==> src/rtl/pio_handshake_responder.sv <==
// Hardware endpoint of the software PIO 4-phase handshake: assembles WORDS
// 16-bit words into a block, hands it downstream with valid/ready, and replies to software.
module pio_handshake_responder #(
    parameter int WORDS       = 8,
    parameter int SYNC_STAGES = 2,
    localparam int CW         = $clog2(WORDS + 1)
) (
    input  logic                  clk,
    input  logic                  reset,
    input  logic [15:0]           to_hw_port,
    input  logic [1:0]            to_hw_sig,
    output logic [1:0]            to_sw_sig,
    output logic [16*WORDS-1:0]   block_data,
    output logic                  block_valid,
    input  logic                  block_ready,
    output logic [CW-1:0]         word_count,
    output logic [1:0]            fsm_state
);

    // Downstream handshake: a block transfers in the cycle where block_valid
    // and block_ready are both high; block_data is stable while block_valid is high.

    typedef enum logic [1:0] {
        IDLE     = 2'd0,
        COMMIT   = 2'd1,
        WAIT_LOW = 2'd2
    } state_t;

    localparam logic [CW-1:0] FULL = CW'(WORDS);

    state_t                         state, state_n;
    logic [SYNC_STAGES-1:0][1:0]    sync_r;
    logic [1:0]                     sig_s, sig_q;
    logic                           stable;
    logic [WORDS-1:0][15:0]         words;
    logic [1:0]                     sw_n;
    logic                           valid_n;
    logic [CW-1:0]                  count_n;
    logic                           store;

    assign sig_s      = sync_r[SYNC_STAGES-1];
    assign stable     = (sig_s == sig_q);
    assign block_data = words;
    assign fsm_state  = state;

    always_ff @(posedge clk or posedge reset) begin
        if (reset) begin
            sync_r <= '0;
            sig_q  <= 2'b00;
        end else begin
            sync_r <= {sync_r[SYNC_STAGES-2:0], to_hw_sig};
            sig_q  <= sig_s;
        end
    end

    always_ff @(posedge clk or posedge reset) begin
        if (reset) begin
            state       <= IDLE;
            to_sw_sig   <= 2'b00;
            block_valid <= 1'b0;
            word_count  <= '0;
            words       <= '0;
        end else begin
            state       <= state_n;
            to_sw_sig   <= sw_n;
            block_valid <= valid_n;
            word_count  <= count_n;
            for (int k = 0; k < WORDS; k++) begin
                if (store && word_count == CW'(k)) begin
                    words[k] <= to_hw_port;
                end
            end
        end
    end

    always_comb begin
        state_n = state;
        sw_n    = to_sw_sig;
        valid_n = block_valid;
        count_n = word_count;
        store   = 1'b0;
        unique case (state)
            IDLE: begin
                if (stable && sig_s != 2'b00) begin
                    state_n = WAIT_LOW;
                    case (sig_s)
                        2'b01: begin
                            if (word_count < FULL) begin
                                store   = 1'b1;
                                count_n = word_count + CW'(1);
                                sw_n    = 2'b01;
                            end else begin
                                sw_n = 2'b11;
                            end
                        end
                        2'b10: begin
                            if (word_count == FULL) begin
                                state_n = COMMIT;
                                valid_n = 1'b1;
                            end else begin
                                count_n = '0;
                                sw_n    = 2'b11;
                            end
                        end
                        default: begin
                            // Abort drops the count only; stale words stay until overwritten.
                            count_n = '0;
                            sw_n    = 2'b01;
                        end
                    endcase
                end
            end
            COMMIT: begin
                if (block_valid && block_ready) begin
                    valid_n = 1'b0;
                    count_n = '0;
                    sw_n    = 2'b10;
                    state_n = WAIT_LOW;
                end
            end
            WAIT_LOW: begin
                if (stable && sig_s == 2'b00) begin
                    sw_n    = 2'b00;
                    state_n = IDLE;
                end
            end
            default: state_n = IDLE;
        endcase
    end

endmodule

==> config.mk <==
export PLATFORM = asap7
export DESIGN_NAME = pio_handshake_responder
export DESIGN_NICKNAME = d
export VERILOG_FILES = /design/src/rtl/pio_handshake_responder.sv
export SDC_FILE = /design/constraint.sdc
export NUM_CORES = 1
export LEC_CHECK = 0
export BUFFER_PORTS_ARGS = -buffer_cell BUFx2_ASAP7_75t_R
export CORE_ASPECT_RATIO = 0.8
export CORE_MARGIN = 2
export CORE_UTILIZATION = 50
export CORNER = TC
export DETAILED_ROUTE_END_ITERATION = 10
export PLACE_DENSITY_LB_ADDON = 0.3
export SLEW_MARGIN = 20
export SYNTH_ARGS = -nofsm -noshare
export SYNTH_HDL_FRONTEND = slang
export SYNTH_SLANG_ARGS = --single-unit
==> constraint.sdc <==
# times in ps, capacitances in fF
create_clock -name clk -period 520 [get_ports clk]
set_input_delay 52 -clock clk [delete_from_list [all_inputs] [get_ports clk]]
set_output_delay 52 -clock clk [all_outputs]
set_load 2 [all_outputs]
==> results of run 1 <==
==> worst reg2reg max path, delay by kind of cell, from the launching register on <==
family,cells,stage delay [ps]
and+or+nand+nor,2,136
AOI/OAI and AO/OA,2,130
DFF,1,93
xor gates and xnor gates,1,36
==> area by class of cell <==
class,count,area [um^2]
multi-input cells,319,31.0
flip-flops and latches,143,54.2
clock buffers,30,5.15
well taps,90,2.62
clock inverters,2,0.160
inverters,146,6.53
fillers,1059,68.0
tie cells,143,6.25
repair buffers,168,12.4
==> metal layers <==
| layer | routed length, um | GRT usage (%) |
|---|---|---|
| M4 | 362 | 4.43 |
| M5 | 88 | 2.24 |
| M7 | 0 | 0 |
| M2 | 872 | 21.2 |
| M6 | 3 | 0 |
| M3 | 1130 | 17.5 |
==> power by group <==
group	internal, W	switching (W)
clock	0.000198	0.000122
combinational	0.000213	0.000241
sequential	0.000355	0.0000325
total	0.000765	0.000396
==> worst paths after layout <==
check / end / start / depth (start not counted) / slack, ps
setup / recovery: block_data[113] / sig_s[0] / 5 / 117
hold / removal: block_data[72] / to_hw_port[8] / 2 / 6
setup reg to reg: block_data[113] / sig_s[0] / 5 / 117
hold reg to reg: sig_s[1] / sync_r[1] / 1 / 47
max in group asynchronous: block_data[54] / reset / 4 / 378
min in group asynchronous: block_data[45] / reset / 3 / 12
==> sequential cells by signal, summed over array words and instances (netlist names) <==
register / flops
block_data: 128
block_valid: 1
fsm_state: 2
sig_q: 2
sig_s: 2
sync_r: 2
to_sw_sig: 2
word_count: 4
==> cell usage in the layout (no fill, tap or decap), types with 2 or more instances in the layout <==
master / netlist / routed
OA21x2: 130 / 130
NAND2x1: 4 / 4
AND3x1: 6 / 6
INVx1: 143 / 142
BUFx2: 30 / 171
OA211x2: 7 / 7
BUFx8: 0 / 3
AO21x1: 117 / 117
AND4x1: 3 / 3
INVx3: 1 / 2
DFFASRHQNx1: 143 / 143
AND2x2: 4 / 4
TIEHIx1: 1 / 143
INVx4: 0 / 2
OAI21x1: 3 / 3
OR3x1: 22 / 22
BUFx3: 4 / 2
BUFx10: 0 / 21
NOR2x1: 6 / 6
==> stage by stage <==
step | hold WS (ps) | instance area (um^2) | cells | setup WS, ps
3_3_place_gp | 47.0 | 112 | 1001 | 134
5_1_grt | 0.906 | 118 | 1041 | 104
3_5_place_dp | 47.2 | 112 | 1001 | 128
2_1_floorplan | 41.6 | 101 | 791 | 81.1
4_1_cts | 0.135 | 118 | 1037 | 123
6_report | 6.03 | 118 | 1041 | 117
==> repair_timing <==
item | CTS | global route
endpoints found under the setup margin | 0 | 0
gates resized for setup | 0 | 0
hold endpoints to repair | 2 | 4
hold buffers | 4 | 4
==> logic make-up after synthesis <==
group           after synthesis  synth area share [%]
xor+xnor                      1                 0.184
compound gates              263                  27.0
flops                       143                  57.0
buf+inv                     186                  10.4
other cells                   1                0.0460
simple gates                 55                  5.41
==> flow_metrics.tcl, run 1 <==
set metrics [dict create \
    avgSynthCellArea_um2 0.147 \
    drc 0 \
    wire_per_inst_um 2.36 \
    ios 158 \
    slew_headroom_pct 22.1 \
    cts.clk_slew.worst_paths_ps 15 \
    synth_top_cells_by_area "DFFASRHQNx1 (57%), OA21x2 (14%), AO21x1 (11%)" \
    slowest_delay_ps 103 \
    track_usage_pct 9.27 \
    crit_chain "XNOR2x1 -> AND3x2 -> OAI21x1 -> NOR2x1 -> OA21x2" \
    crit_required_ps 595 \
    status "finished, final reports clean" \
    fin_util_pct 63.5 \
    fin_crit_ps 403 \
    fin_tns_setup_ps 0 \
    worst_setup_path_end_kind "flip-flop" \
    setup_violations 0 \
    clock_latency_ps 84 \
    root_buffer "BUFx4" \
    vias 7224 \
    clk_path_buf_depth 2 \
    ys.warnings.count 1 \
    cts_made_buffers 17 \
    totalPowerFinal_w 0.00116 \
    cp-start-kind "flip-flop" \
    ys_top_cells_by_count "DFFASRHQNx1 (143), INVx1 (143), OA21x2 (130), AO21x1 (117), BUFx2 (30)" \
    wirelength_um 2460 \
    firstDrtPassIters 4 \
    dieArea_um2 317 \
    worstPathArrival_ps 478 \
    grt_pass1_wl_um 3700 \
    row_count 45 \
    cts.sinks 143 \
    drive_gt1_share_pct 37.2 \
    rsz0062_at_grt "no" \
    final_antenna_net_count 0 \
    syn_to_final_growth_pct 24.4 \
    tightest_slew_ps 249 \
    core_area_um2 186 \
    cts_tree "done" \
    io_buffers 157 \
    ys_ff_latch 143 \
    cp_max_fo 24 \
    grt_overflow 0 \
    routed_via_density 6.94 \
    crit_type "reg2reg" \
    post-route-period-util_pct 77.6 \
    place.gp.congestion 0.562 \
    critPathSlowestCell "NOR2x1" \
    die_x_um 19.4 \
    dpl.hpwl_um 1710 \
    critPathBufInv 0 \
    yosysTopAreaCell "DFFASRHQNx1" \
    synth.distinct_cells 37 \
    postCtsSetupRepairBufs 0 \
    htree_num_levels 4 \
    yosysTopAreaCellShare_pct 57.0 \
    slew_violations 0 \
    antenna_cells 0 \
    first_iter_violations 176 \
    initial_core_util_pct 51.0 \
    vdd_drop_max_v 0.00387 \
    synthCells 649 \
    skew_ps 5.45 \
    ys.flop_type "DFFASRHQNx1" \
    grt_pass1_vias 6422 \
    power-per-cell-area_nw_per_um2 9810 \
    fmax_ghz 2.48 \
    die_h_um 16.3 \
    grt_max_degree 82 \
    drv_cap 0 \
    critical_path.top_delay_family "simple AND/OR/NAND/NOR gates" \
    nNetsFinal 959 \
    yosysSeqAreaShare_pct 57.0 \
    hold_viol 0 \
    async_flop_share_pct 100 \
    cellLeakagePower_nw 90.6 \
    syn-cell-area_um2 95.1 \
    hp-class "in2reg" \
]
Note: power is estimated with default switching activity, not from simulation.
==> run 2: changes to the inputs <==
==> constraint.sdc (replaced) <==
# times in ps, capacitances in fF
create_clock -name clk -period 418 [get_ports clk]
set_input_delay 41.8 -clock clk [delete_from_list [all_inputs] [get_ports clk]]
set_output_delay 41.8 -clock clk [all_outputs]
set_load 2 [all_outputs]
==> run 2 against run 1 <==
Utilization rose by 0.82 points. Die area did not move. Total power rose by 24%. Worst setup slack got worse by 54 ps. Register-to-register slack got worse by 54 ps. Combinational power rose by 27%. Critical path type unchanged. Largest cell class unchanged.
==> flow_metrics.tcl, run 2 (synthesized netlist as in run 1, its figures left out) <==
set metrics [dict create \
    post-route-period-util_pct 85.0 \
    slowest_delay_ps 92 \
    totalPowerFinal_w 0.00144 \
    worst_setup_path_end_kind "flip-flop" \
    io_buffers 157 \
    row_count 45 \
    core_area_um2 186 \
    wl_m3_um 1100 \
    wire_per_inst_um 2.32 \
    hold_viol 0 \
    die_h_um 16.3 \
    initial_core_util_pct 51.0 \
    critical_path.top_delay_family "simple AND/OR/NAND/NOR gates" \
    cellLeakagePower_nw 92.7 \
    drv_cap 0 \
    skew_ps 5.89 \
    slew_violations 0 \
    cp-start-kind "flip-flop" \
    crit_required_ps 481 \
    root_buffer "BUFx4" \
    holdWs_ps 3.86 \
    crit_type "reg2reg" \
    cts.clk_slew.worst_paths_ps 16 \
    cts_tree "done" \
    worstPathArrival_ps 418 \
    cp_max_fo 16 \
    setup_violations 0 \
    grt_pass1_wl_um 3690 \
    final_cell_area_um2 120 \
    htree_num_levels 4 \
    fmax_ghz 2.81 \
    final_common_cell "BUFx2" \
    nNetsFinal 981 \
    grt_max_degree 72 \
    first_iter_violations 217 \
    clock_latency_ps 84 \
    rsz0062_at_grt "no" \
    power-per-cell-area_nw_per_um2 12000 \
    vdd_drop_max_v 0.00512 \
    drive_gt1_share_pct 38.5 \
    place_area_um2 113 \
    m2_length_um 898 \
    crit_chain "AND2x4 -> AND4x1 -> OA211x2 -> NAND2x1 -> OA21x2" \
    die_x_um 19.4 \
    cts_made_buffers 17 \
    dieArea_um2 317 \
    mostFrequentLayoutCells "BUFx2 (186), DFFASRHQNx1 (143), TIEHIx1 (143), INVx1 (142), OA21x2 (130)" \
    largest_reg_flops 128 \
    cts.sinks 143 \
    syn_to_final_growth_pct 26.0 \
    wirelength_um 2460 \
    tightest_slew_ps 198 \
    place.gp.congestion 0.558 \
    track_usage_pct 9.29 \
    grt_pass1_vias 6366 \
    antenna_cells 0 \
    timing.rr.start "fsm_state[1]" \
    final_antenna_net_count 0 \
    drc 0 \
    cp-startpoint "fsm_state[1]" \
    firstDrtPassIters 4 \
    grt_overflow 0 \
    clk_path_buf_depth 2 \
    crit_cells 5 \
    routed_via_density 6.92 \
    wl_m4_um 378 \
    r2r_cells 5 \
    critPathSlowestCell "DFFASRHQNx1" \
    status "finished, final reports clean" \
    ios 158 \
    fin_util_pct 64.3 \
    dpl.hpwl_um 1740 \
    fin_crit_ps 355 \
    slew_headroom_pct 38.1 \
    vias 7342 \
    hp-class "in2async" \
    fin_tns_setup_ps 0 \
    critPathBufInv 0 \
]
==> run 2: changes by cell type in the layout (fill, tap and decap cells not counted) <==
cell / delta
BUFx3: +3
BUFx6f: +3
BUFx8: -2
BUFx2: +15
INVx4: -1
INVx5: +1
INVx3: +1
==> run 2: worst paths after layout <==
check                                 end  slack [ps]
hold / removal             block_data[29]           4
setup / recovery           block_data[70]          63
min in group clk             fsm_state[0]           6
setup reg to reg           block_data[70]          63
hold reg to reg                  sig_s[1]          44
max in group asynchronous   block_data[8]         297
==> run 2: through the flow <==
stage,std cells,worst slack (ps)
after detailed placement,1007,70.9
after global placement,1007,76.2
final,1061,62.5
after CTS,1061,67.1
after floorplan,791,126
after global routing,1061,51.7
==> run 2: layer usage <==
layer / share of wire, % / global-route usage [%] / vias up
M1: - / - / 2573
M2: 37 / 21.8 / 4047
M3: 45 / 17.0 / 621
M4: 15 / 4.35 / 101
M5: 3.4 / 2.44 / 0
M6: 0 / 0 / 0
M7: 0 / 0 / -
==> run 2: layout make-up <==
class / instances / area, um^2
clock inverter: 3 / 0.248
clock buffer: 27 / 4.72
timing repair buffer: 190 / 14.3
multi-input combinational: 319 / 31.0
inverter: 146 / 6.53
tie: 143 / 6.25
fill: 988 / 66.5
tap: 90 / 2.62
sequential: 143 / 54.2
==> run 2: worst reg2reg max path, delay by kind of cell, from the launching register on <==
kind	cells	stage delay, ps
simple gates	3	137
flops	1	92
compound gates	2	106
==> run 2: timing repair <==
item / 4_1_cts / 5_1_grt
setup endpoints to repair: 0 / 0
hold endpoints to repair: 133 / 0
resized for setup: 0 / 0
setup buffers: 0 / 0
hold buffers: 24 / 0
==> run 2: where the power goes <==
| group | total, W | internal [W] | switching (W) |
|---|---|---|---|
| clock network | 0.000381 | 0.000229 | 0.000151 |
| logic | 0.000574 | 0.000272 | 0.000302 |
| registers | 0.000481 | 0.000441 | 0.0000401 |
==> run 3: changes to the inputs <==
--- a/config.mk
+++ b/config.mk
@@ -5,6 +5,7 @@
 export SDC_FILE = /design/constraint.sdc
 export NUM_CORES = 1
 export LEC_CHECK = 0
+export ABC_AREA = 1
 export BUFFER_PORTS_ARGS = -buffer_cell BUFx2_ASAP7_75t_R
 export CORE_ASPECT_RATIO = 0.8
 export CORE_MARGIN = 2
==> run 3 against run 2 <==
Synthesized cell count grew 7.9%. Clock power decreased by 2%. Cell area rose by 8.5%. Count of clock-buffer cells in the layout decreased by 6. Sequential share of layout area decreased by 3.5 points. Combinational power fell by 36%. Clock skew decreased by 0.28 ps. Global-route usage decreased by 0.86 points. Via count is 1.8% lower. Hold slack better by 0.33 ps. Utilization fell by 1.1 points. Fmax is 5.4% lower.
==> flow_metrics.tcl, run 3 <==
set metrics [dict create \
    wl_m4_um 325 \
    final_common_cell "BUFx2" \
    synth.distinct_cells 32 \
    grt_pass1_vias 6407 \
    cp_common_cell "NAND2x2" \
    place.gp.congestion 0.566 \
    core_area_um2 206 \
    clk_path_buf_depth 2 \
    ys_top_cells_by_count "OAI21x1 (186), INVx1 (157), DFFASRHQNx1 (143), NAND2x1 (91), OR3x1 (22)" \
    nNetsFinal 1047 \
    syn_to_final_growth_pct 22.9 \
    vias 7207 \
    fmax_ghz 2.66 \
    initial_core_util_pct 51.5 \
    firstDrtPassIters 3 \
    critPathSlowestCell "DFFASRHQNx1" \
    ys.flop_type "DFFASRHQNx1" \
    first_iter_violations 196 \
    cts_resized 0 \
    wl_m3_um 1080 \
    track_usage_pct 8.42 \
    postCtsSetupRepairBufs 0 \
    syn-cell-area_um2 106 \
    fin_util_pct 63.2 \
    cp_max_fo 20 \
    synth_top_cells_by_area "DFFASRHQNx1 (51%), OAI21x1 (21%), NAND2x1 (7.5%)" \
    grt_pass1_wl_um 3660 \
    synthMostInstantiatedCell "OAI21x1" \
    power.switching_w 0.000440 \
    mostFrequentLayoutCells "BUFx2 (187), OAI21x1 (186), INVx1 (156), DFFASRHQNx1 (143), TIEHIx1 (143)" \
    wire_per_inst_um 2.09 \
    synthCells 700 \
    row_count 47 \
    cts.sinks 143 \
    dpl.hpwl_um 1810 \
    post-route-period-util_pct 89.9 \
    skew_ps 5.61 \
    ys.warnings.count 1 \
    cts_made_buffers 17 \
    slowest_delay_ps 96 \
    internal_power_w 0.000770 \
    drive_gt1_share_pct 26.0 \
    yosysTopAreaCell "DFFASRHQNx1" \
    grt_max_degree 71 \
    cp-start-kind "flip-flop" \
    hp-class "in2reg" \
    largest_reg_flops 128 \
    ys_ff_latch 143 \
    ios 158 \
    regArea_um2 54.2 \
    drc 0 \
    grt_overflow 0 \
    slew_headroom_pct 33.0 \
    cts_tree "done" \
    htree_num_levels 4 \
    crit_chain "INVx6 -> NOR2x2 -> NAND3x2 -> INVx3 -> NAND2x2 -> NOR2x1 -> NAND2x2 -> OAI21x1" \
    critical_path.top_delay_family "simple AND/OR/NAND/NOR gates" \
    power.share.switching_pct 36.4 \
    crit_type "reg2reg" \
    yosysSeqAreaShare_pct 51.2 \
    status "finished, final reports clean" \
    wirelength_um 2370 \
    nFillCells 1166 \
    yosysTopAreaCellShare_pct 51.2 \
    fin_tns_setup_ps 0 \
    rsz0062_at_grt "no" \
    cts.clk_slew.worst_paths_ps 17 \
    final_antenna_net_count 0 \
    power_frac_seq_pct 38.8 \
    die_h_um 17.0 \
    root_buffer "BUFx4" \
    pwr-share-comb_pct 30.3 \
    setup_violations 0 \
    m2_length_um 877 \
    hold_viol 0 \
    crit_required_ps 493 \
    io_buffers 157 \
    die_x_um 20.3 \
    routed_via_density 6.36 \
    fin_crit_ps 376 \
    vdd_drop_max_v 0.00552 \
    drv_cap 0 \
    critPathBufInv 2 \
    power-per-cell-area_nw_per_um2 9310 \
    worst_setup_path_end_kind "flip-flop" \
    async_flop_share_pct 100 \
    cellLeakagePower_nw 108 \
    worstPathArrival_ps 450 \
    power.clock.fraction_pct 30.9 \
    r2r_slack_ps 42 \
    totalPowerFinal_w 0.00121 \
    avgSynthCellArea_um2 0.151 \
    dieArea_um2 345 \
    clock_latency_ps 84 \
    multi_input_area_um2 39.2 \
    slew_violations 0 \
    antenna_cells 0 \
    tightest_slew_ps 214 \
]
## run 3: layout make-up
cell class,count,area share (%)
clock inverter,11,0.774
tap,94,2.11
inverter,166,5.78
clock buffer,21,2.99
timing repair buffer,200,11.7
sequential,143,41.7
tie,143,4.81
multi-input combinational,355,30.1
## run 3: metrics by stage
step | setup WS (ps) | std cells | hold WS [ps] | instance area, um^2
4_1_cts | 45.6 | 1129 | 1.04 | 130
6_report | 42.3 | 1133 | 4.19 | 130
3_5_place_dp | 51.3 | 1073 | 47.3 | 123
2_1_floorplan | 130 | 842 | 31.4 | 112
5_1_grt | 23.3 | 1133 | 0.120 | 130
3_3_place_gp | 57.2 | 1073 | 46.9 | 123
## run 3: timing repair
action / 4_1_cts / 5_1_grt
endpoints found under the hold margin: 96 / 6
setup endpoints to repair: 0 / 0
hold buffers: 24 / 4
## run 3: path summary, 6_finish.rpt
kind                                      from               to  depth (start not counted)
worst min register to register       sync_r[1]         sig_s[1]                          1
min in group asynchronous                reset   block_data[88]                          4
worst max register to register        sig_s[1]   block_data[55]                          8
worst min-delay path            to_hw_port[12]  block_data[124]                          4
max in group asynchronous                reset   block_data[60]                          5
worst max-delay path                  sig_s[1]   block_data[55]                          8
## run 3: worst reg2reg max path: stages (launching register included)
cell	delay, ps
DFFASRHQNx1	96
INVx6	20
NOR2x2	20
NAND3x2	26
INVx3	17
NAND2x2	52
NOR2x1	50
NAND2x2	62
OAI21x1	23
## run 3: cell families (layout without fill, tap and decap cells)
kind of cell,Yosys count,count (layout),synth area share (%)
other,1,143,0.0414
flip-flops,143,143,51.2
XOR/XNOR,4,4,0.620
AND/OR/NAND/NOR,154,154,14.7
buffers and inverters,201,398,11.7
AO/OA/AOI/OAI,197,197,21.7
## run 3: power by group through the flow
stage,combinational [W],clock [W],sequential (W)
3_5_place_dp,0.000366,0,0.000479
5_1_grt,0.000391,0.000389,0.000472
6_report,0.000367,0.000373,0.000470
3_3_place_gp,0.000363,0,0.000478
2_1_floorplan,0.000274,0,0.000473
4_1_cts,0.000370,0.000377,0.000470
## run 3: layer usage
metal | vias to the layer above | GRT usage (%) | part of all wire, %
M7 | - | 0 | 0
M6 | 0 | 0 | 0
M5 | 0 | 1.97 | 3.7
M4 | 89 | 4.43 | 14
M3 | 476 | 15.4 | 45
M2 | 3989 | 19.7 | 37
M1 | 2653 | - | -
